## src/rtl/id_ex_stage.sv

```systemverilog
// id_ex_stage: decode-to-execute pipeline register with load-use hazard detector.
// Captures the decoder control word, operands, register specifiers and next-PC
// each cycle. Supports flush (taken branch/jump) and a downstream hold.
// Optional feature macro: HAZARD_DETECT_EN
//   defined   -> load-use detection inserts a one-cycle bubble and freezes PC/IF-ID
//   undefined -> no detection; outStall follows inHold only
module id_ex_stage #(
   parameter int unsigned DATA_W     = 32,
   parameter int unsigned REG_ADDR_W = 5,
   parameter int unsigned CTRL_W     = 15
) (
   input  logic                  inClock,
   input  logic                  inReset,
   input  logic [CTRL_W-1:0]     inControl,
   input  logic [DATA_W-1:0]     inPCNext,
   input  logic [DATA_W-1:0]     inRegA,
   input  logic [DATA_W-1:0]     inRegB,
   input  logic [DATA_W-1:0]     inSignExt,
   input  logic [REG_ADDR_W-1:0] inRs,
   input  logic [REG_ADDR_W-1:0] inRt,
   input  logic [REG_ADDR_W-1:0] inRd,
   input  logic                  inFlush,
   input  logic                  inHold,
   output logic [CTRL_W-1:0]     outControl,
   output logic [DATA_W-1:0]     outPCNext,
   output logic [DATA_W-1:0]     outRegA,
   output logic [DATA_W-1:0]     outRegB,
   output logic [DATA_W-1:0]     outSignExt,
   output logic [REG_ADDR_W-1:0] outRs,
   output logic [REG_ADDR_W-1:0] outRt,
   output logic [REG_ADDR_W-1:0] outRd,
   output logic                  outValid,
   output logic                  outStall
);

   localparam int unsigned MEM_READ_BIT = 6;

   logic [CTRL_W-1:0]     r_control;
   logic [DATA_W-1:0]     r_pc_next;
   logic [DATA_W-1:0]     r_reg_a;
   logic [DATA_W-1:0]     r_reg_b;
   logic [DATA_W-1:0]     r_sign_ext;
   logic [REG_ADDR_W-1:0] r_rs;
   logic [REG_ADDR_W-1:0] r_rt;
   logic [REG_ADDR_W-1:0] r_rd;
   logic                  r_valid;
   logic                  w_hazard;

`ifdef HAZARD_DETECT_EN
   // Load in EX whose destination is read by the decode instruction (rs or rt, conservatively)
   assign w_hazard = r_valid & r_control[MEM_READ_BIT] & (r_rt != '0) &
                     ((r_rt == inRs) | (r_rt == inRt));
`else
   // No hardware interlock: software schedules a NOP after each load
   assign w_hazard = 1'b0;
`endif

   // Freeze request for PC and IF/ID; masked while reset is asserted
   assign outStall = inReset & (w_hazard | inHold);

   // Pipeline register update: flush > hold > load-use bubble > normal capture
   always_ff @(posedge inClock or negedge inReset) begin
      if (!inReset) begin
         r_control  <= '0;
         r_pc_next  <= '0;
         r_reg_a    <= '0;
         r_reg_b    <= '0;
         r_sign_ext <= '0;
         r_rs       <= '0;
         r_rt       <= '0;
         r_rd       <= '0;
         r_valid    <= 1'b0;
      end else if (inFlush) begin
         r_control  <= '0;
         r_valid    <= 1'b0;
         r_pc_next  <= inPCNext;
         r_reg_a    <= inRegA;
         r_reg_b    <= inRegB;
         r_sign_ext <= inSignExt;
         r_rs       <= inRs;
         r_rt       <= inRt;
         r_rd       <= inRd;
      end else if (inHold) begin
         r_control  <= r_control;
         r_valid    <= r_valid;
      end else if (w_hazard) begin
         // Bubble: zero control so it never writes the register file or memory
         r_control  <= '0;
         r_valid    <= 1'b0;
         r_rt       <= '0;
         r_pc_next  <= inPCNext;
         r_reg_a    <= inRegA;
         r_reg_b    <= inRegB;
         r_sign_ext <= inSignExt;
         r_rs       <= inRs;
         r_rd       <= inRd;
      end else begin
         r_control  <= inControl;
         r_valid    <= 1'b1;
         r_pc_next  <= inPCNext;
         r_reg_a    <= inRegA;
         r_reg_b    <= inRegB;
         r_sign_ext <= inSignExt;
         r_rs       <= inRs;
         r_rt       <= inRt;
         r_rd       <= inRd;
      end
   end

   assign outControl = r_control;
   assign outPCNext  = r_pc_next;
   assign outRegA    = r_reg_a;
   assign outRegB    = r_reg_b;
   assign outSignExt = r_sign_ext;
   assign outRs      = r_rs;
   assign outRt      = r_rt;
   assign outRd      = r_rd;
   assign outValid   = r_valid;

endmodule

```

## config.mk

```make
export PLATFORM = ihp-sg13g2
export DESIGN_NAME = id_ex_stage
export DESIGN_NICKNAME = d
export VERILOG_FILES = /design/src/rtl/id_ex_stage.sv
export SDC_FILE = /design/constraint.sdc
export NUM_CORES = 1
export LEC_CHECK = 0
export ABC_CLOCK_PERIOD_IN_PS = 950
export BUFFER_PORTS_ARGS = -buffer_cell sg13g2_buf_2
export CORE_MARGIN = 20
export CORE_UTILIZATION = 47
export CTS_BUF_LIST = sg13g2_buf_4 sg13g2_buf_8 sg13g2_buf_16
export CTS_CLUSTER_DIAMETER = 150
export DETAILED_ROUTE_END_ITERATION = 8
export PLACE_DENSITY = 0.92
export SYNTH_ARGS = -nofsm -noshare
export SYNTH_HDL_FRONTEND = slang
export SYNTH_SLANG_ARGS = --single-unit
```

## constraint.sdc

```tcl
create_clock -name inClock -period 0.95 [get_ports inClock]
set_input_delay 0.0475 -clock inClock [delete_from_list [all_inputs] [get_ports inClock]]
set_output_delay 0.0475 -clock inClock [all_outputs]
set_load 0.01 [all_outputs]
```

==> out/qor.txt, run 1 <==
Pwr dens: 1010 nW/um^2
Main area contributors after synthesis: dfrbpq_1 (69%), mux2_1 (23%), buf_16 (3.2%), a21oi_1 (1.3%), nand2b_1 (1.3%)
Storage element area: 7790 sq um
Setup TNS: 0 ns
Tap Cells: 0
Skew-Pair Late Insertion Delay: 0.37 ns
Critical-path top delay cell: dlygate4sd3_1
Worst Max-Slew Pin Slew: 0.234 ns
Crit-path cells: buf_2, buf_1, buf_1, buf_1, nand2b_1, a21oi_1, dlygate4sd3_1
WP data required: 1.20 ns
Unrepaired setup endpoints after global routing: false
Worst hold path startpoint: inHold
Diode count: 0
Post-Syn Instances: 373
Hold EP: outControl[6]
Crit end category: flop
Dominant cell type by area after synthesis: dfrbpq_1
# rows: 40
R2r setup slk: 0.09 ns
RePlAce Congestion: 0.657
IO Pins: 322
Lkg Pwr: 0.541 uW
Type of origin of the critical path: input port
First-pass GRT wire length: 53500 um
Max Cap Viol: 0
Max-fanout violation count: 1
Min cycle time layout: 0.912 ns
Non-filler instance count after layout: 962
Die width: 195 um
Yosys Warn Count: 1
Design area: 18800 sq um
Share of layout cells above drive strength 1: 42.2%
# DRC: 0
Post-route setup slack: 0.0380 ns
Detailed placer's ending HPWL: 23200 um
Reg2Reg Depth: 3
Max_slew headroom: 90.7%
WP data arrival: 1.17 ns
Root Buffer: buf_8
Fin nets: 1125
Mean post-synth cell area: 30.4 sq um
Area growth syn-to-layout: 65.7%
Die height: 195 um
Final Routed Wirelength: 37700 um
GRT Util Overall: 12.9%
Initial core utilization: 48.4%
CTS buffer count: 49
Routed WL per cell: 39.2 um
Clock skew: 0 ns
Part of the Yosys area used for sequential elements: 68.7%
DR pass1 iterations: 4
I/O Buffers: 321
Synth unique cells: 12
Achievable Freq: 1.10 GHz
Final period utilization: 96.0%
Post-route ant nets: 0
Clk pin slew, worst setup/hold paths: 0.03 ns
Failing checks: fanout limit
Max VDD drop: 15200 uV
Hold Crit Class: in -> reg
Sink Count: 159
DP Area: 14600 sq um
Worst Path Max Fanout: 8
Syn_nets: 535
Final Util: 80.1%
Initial antenna violation count: 0
RR Startpoint: outControl[13]
Vias in the first global route: 5943
GRT overflow: 0
Starting DRT DRC Count: 492
Synth top area share: 68.7%
Core Region: 23400 sq um
Pin count of the biggest net entering global routing: 17
WS Path Type: in -> reg
CTS H-tree lvls: 5
Clk buf depth: 3
Fill cell count: 662
Hold Crit Depth: 4
Status: finished with violations
Die area: 38100 sq um
CP max stage delay: 0.39 ns
Final Max Tran Viols: 0
Most frequent CP cell: buf_1
#FFs+latches synth: 159
Worst r2r dst: outControl[13]
Post_cts resized: 0
Area occupied by multi-input gates: 3000 sq um
Final hold violations: 0
Post-CTS Setup Bufs: 0
CTS tree: done
Via Count: 5767
Setup violators final: 0
Post-place setup slack: 0.0635 ns
Placed Cells: 751
Post-DR vias/cell: 5.99
Synth Cell Area: 11300 sq um
[cell families (layout without fill, tap and decap cells)]
kind of cell / after synthesis / count (layout) / synth area share, %
compound gates: 16 / 16 / 1.28
buf+inv: 23 / 612 / 4.82
flops: 159 / 159 / 68.7
mux: 143 / 143 / 22.9
simple gates: 32 / 32 / 2.32
[registers in the layout, summed over array words and instances, names as in the netlist]
register    cells
outRs           5
outRegA        32
outControl     15
outSignExt     32
outValid        1
outPCNext      32
outRt           5
outRd           5
outRegB        32
[worst max-delay path by stage]
stage,start,end,slack [ns],cells past startpoint
floorplan,inFlush,outPCNext[0],0.22,6
global placement,inFlush,outPCNext[19],0.11,6
detailed placement,inFlush,outPCNext[18],0.06,6
CTS,inHold,outControl[13],0.09,7
global route,inHold,outControl[13],0.04,7
finish,inHold,outControl[13],0.04,7
[worst max-delay path: cells and delay by family]
| kind | cells | cell delay, ns |
|---|---|---|
| buf+inv | 5 | 0.93 |
| simple gates | 1 | 0.11 |
| compound gates | 1 | 0.08 |
[cell usage in the layout (no fill, tap or decap)]
| cell | n |
|---|---|
| nand2_1 | 15 |
| buf_4 | 2 |
| dfrbpq_1 | 159 |
| and2_1 | 1 |
| buf_2 | 341 |
| nand2b_1 | 16 |
| buf_8 | 43 |
| a21oi_1 | 16 |
| buf_1 | 43 |
| mux2_1 | 143 |
| dlygate4sd3_1 | 161 |
| inv_1 | 2 |
| buf_16 | 20 |
[area by class of cell]
cell class	instances	share of cell area, %
inverters	1	0.0290
clock buffers	49	8.01
flip-flops and latches	159	41.5
multi-input cells	191	16.0
repair buffers	561	34.5
clock inverters	1	0.0290
[repair_timing]
item	CTS	global route
hold buffers	160	1
endpoints found under the setup margin	0	0
hold endpoints to repair	158	1
[power breakdown]
group | internal [uW] | switching, uW
sequential | 9490 | 222
combinational | 1240 | 806
clock | 4990 | 2320
[Yosys cell counts, drive strengths merged]
library cell  number
inv                1
a21oi             16
mux2             143
buf               22
and2               1
nand2             15
dfrbpq           159
nand2b            16
[metrics by stage]
stage / power (uW) / hold WS, ns
final: 19100 / 0.0336
after detailed placement: 11300 / 0.235
after global placement: 11200 / 0.228
after CTS: 18900 / 0.00630
after floorplan: 10300 / 0.145
after global routing: 19500 / 0.0165
[per-layer routing]
layer	wire length, um	global-route usage, %
Metal2	21000	35.1
Metal4	1730	0.557
Metal5	0	0
Metal3	14900	17.8
Power figures use the tool's default switching activity.
==> run 2: changes to the inputs <==
--- a/config.mk
+++ b/config.mk
@@ -8,11 +8,11 @@
 export ABC_CLOCK_PERIOD_IN_PS = 950
 export BUFFER_PORTS_ARGS = -buffer_cell sg13g2_buf_2
 export CORE_MARGIN = 20
-export CORE_UTILIZATION = 47
+export CORE_UTILIZATION = 40
 export CTS_BUF_LIST = sg13g2_buf_4 sg13g2_buf_8 sg13g2_buf_16
 export CTS_CLUSTER_DIAMETER = 150
 export DETAILED_ROUTE_END_ITERATION = 8
-export PLACE_DENSITY = 0.92
+export PLACE_DENSITY = 0.82
 export SYNTH_ARGS = -nofsm -noshare
 export SYNTH_HDL_FRONTEND = slang
 export SYNTH_SLANG_ARGS = --single-unit
==> run 2 against run 1 <==
Net effect:
- the run still ends with fanout limit unresolved
- wire length fell by 8.0%
- global-route usage shrank 2.5 points
- clock-buffer cell count unchanged
- utilization down 12 points
- sequential share of layout area up 0.49 points
- highest routed layer unchanged
- non-clock buffer count is 11 lower
- setup slack better by 0.082 ns
- die area increased by 14%
- register-to-register slack improved by 0.03 ns
- worst hold slack improved by 0.023 ns
- design area decreased by 1.2%
- largest power group unchanged
- total power shrank 0.90%
==> out/qor.txt, run 2 (synthesis results as in run 1) <==
Status: finished with violations
Failing checks: fanout limit
Switching Share: 17.0%
Post-place setup slack: -0.0764 ns
Fin nets: 1114
RePlAce Congestion: 0.628
Post_cts resized: 0
Setup TNS: 0 ns
Fill cell count: 1048
Die height: 208 um
Crit end category: flop
Switching pwr: 3210 uW
Max VDD drop: 28600 uV
Design area: 18600 sq um
Tap Cells: 0
CTS tree: done
Setup violators final: 0
Post-route setup slack: 0.120 ns
Clk pin slew, worst setup/hold paths: 0.02 ns
Post-DR vias/cell: 5.62
Unrepaired setup endpoints after global routing: false
WP data required: 1.20 ns
Hold_buf cts: 159
Root Buffer: buf_8
Clk buf depth: 3
Diode count: 0
Die width: 208 um
Clk pwr share: 38.3%
P_int: 15700 uW
Area growth syn-to-layout: 63.8%
Worst Max-Slew Pin Slew: 0.255 ns
CTS H-tree lvls: 5
Via Count: 5343
Metal3 WL: 14200 um
Initial core utilization: 41.5%
Type of origin of the critical path: flop
Final hold violations: 0
Routed WL per cell: 36.5 um
First-pass GRT wire length: 48100 um
Share of layout cells above drive strength 1: 41.4%
CTS buffer count: 49
Max Cap Viol: 0
Metal2 Wirelength: 19300 um
Lkg Pwr: 0.779 uW
Max_slew headroom: 89.8%
Vias in the first global route: 5682
Final Max Tran Viols: 0
Final Routed Wirelength: 34700 um
# DRC: 0
Final Util: 68.0%
Skew-Pair Late Insertion Delay: 0.37 ns
Logic pwr share: 10.4%
WP data arrival: 1.08 ns
Placed Cells: 740
IO Pins: 322
Routed wl Metal4: 1220 um
Post-CTS Setup Bufs: 0
Die area: 43400 sq um
DR pass1 iterations: 4
# rows: 43
Sink Count: 159
Reg power frac: 51.3%
Top Metal Used: Metal4
DP Area: 14400 sq um
Final period utilization: 87.4%
Initial antenna violation count: 0
WS Path Type: reg -> reg
Hold Crit Class: in -> reg
Commonest non-fill, non-tap cell in the layout: buf_2
I/O Buffers: 321
Detailed placer's ending HPWL: 22000 um
Core Region: 27300 sq um
Min cycle time layout: 0.830 ns
Post-route ant nets: 0
GRT Util Overall: 10.4%
Clock skew: 0 ns
Non-filler instance count after layout: 951
Achievable Freq: 1.20 GHz
GRT overflow: 0
Pwr dens: 1020 nW/um^2
Pin count of the biggest net entering global routing: 17
Starting DRT DRC Count: 298
Commonest cells after routing, fill and taps aside: buf_2 (331), dlygate4sd3_1 (161), dfrbpq_1 (159)
Max-fanout violation count: 1
Worst Path Max Fanout: 2
==> run 2: final cells by class <==
cell class                 count  area (sq um)  area share, %
clock buffer                  49          1500           8.10
clock inverter                 1          5.44         0.0293
inverter                       1          5.44         0.0293
multi-input combinational    191          3000           16.2
sequential                   159          7790           41.9
timing repair buffer         550          6260           33.7
==> run 2: critical path: stages (launching register included) <==
cell and delay (ns):
dfrbpq_1 0.19, nand2_1 0.06, a21oi_1 0.08, dlygate4sd3_1 0.38
==> run 2: power by group through the flow <==
stage	logic, uW	clock network, uW	registers [uW]
after floorplan	533	0	9800
after global placement	1460	0	9710
after detailed placement	1480	0	9730
after CTS	1900	7210	9670
after global routing	2080	7610	9730
final	1960	7230	9700
==> run 2: path summary, 6_finish.rpt <==
kind,startpoint,end,slack [ns],depth (start not counted)
worst max-delay path,outControl[11],outControl[11],0.12,3
worst min-delay path,inHold,outControl[8],0.06,4
worst max register to register,outControl[11],outControl[11],0.12,3
worst min register to register,outControl[1],outControl[1],0.30,2
max in group asynchronous,inReset,outRegB[27],0.57,3
min in group asynchronous,inReset,outPCNext[20],0.07,2
==> run 2: stage by stage <==
step / hold WS (ns) / total power [uW]
2_1_floorplan: 0.145 / 10300
3_3_place_gp: 0.228 / 11200
3_5_place_dp: 0.235 / 11200
4_1_cts: -0.121 / 18800
5_1_grt: 0.0325 / 19400
6_report: 0.0571 / 18900
==> run 2: layer usage <==
| metal | global-route usage [%] | up-vias |
|---|---|---|
| Metal5 | 0 | - |
| Metal3 | 14.9 | 147 |
| Metal1 | - | 2605 |
| Metal2 | 27.8 | 2591 |
| Metal4 | 0.362 | 0 |
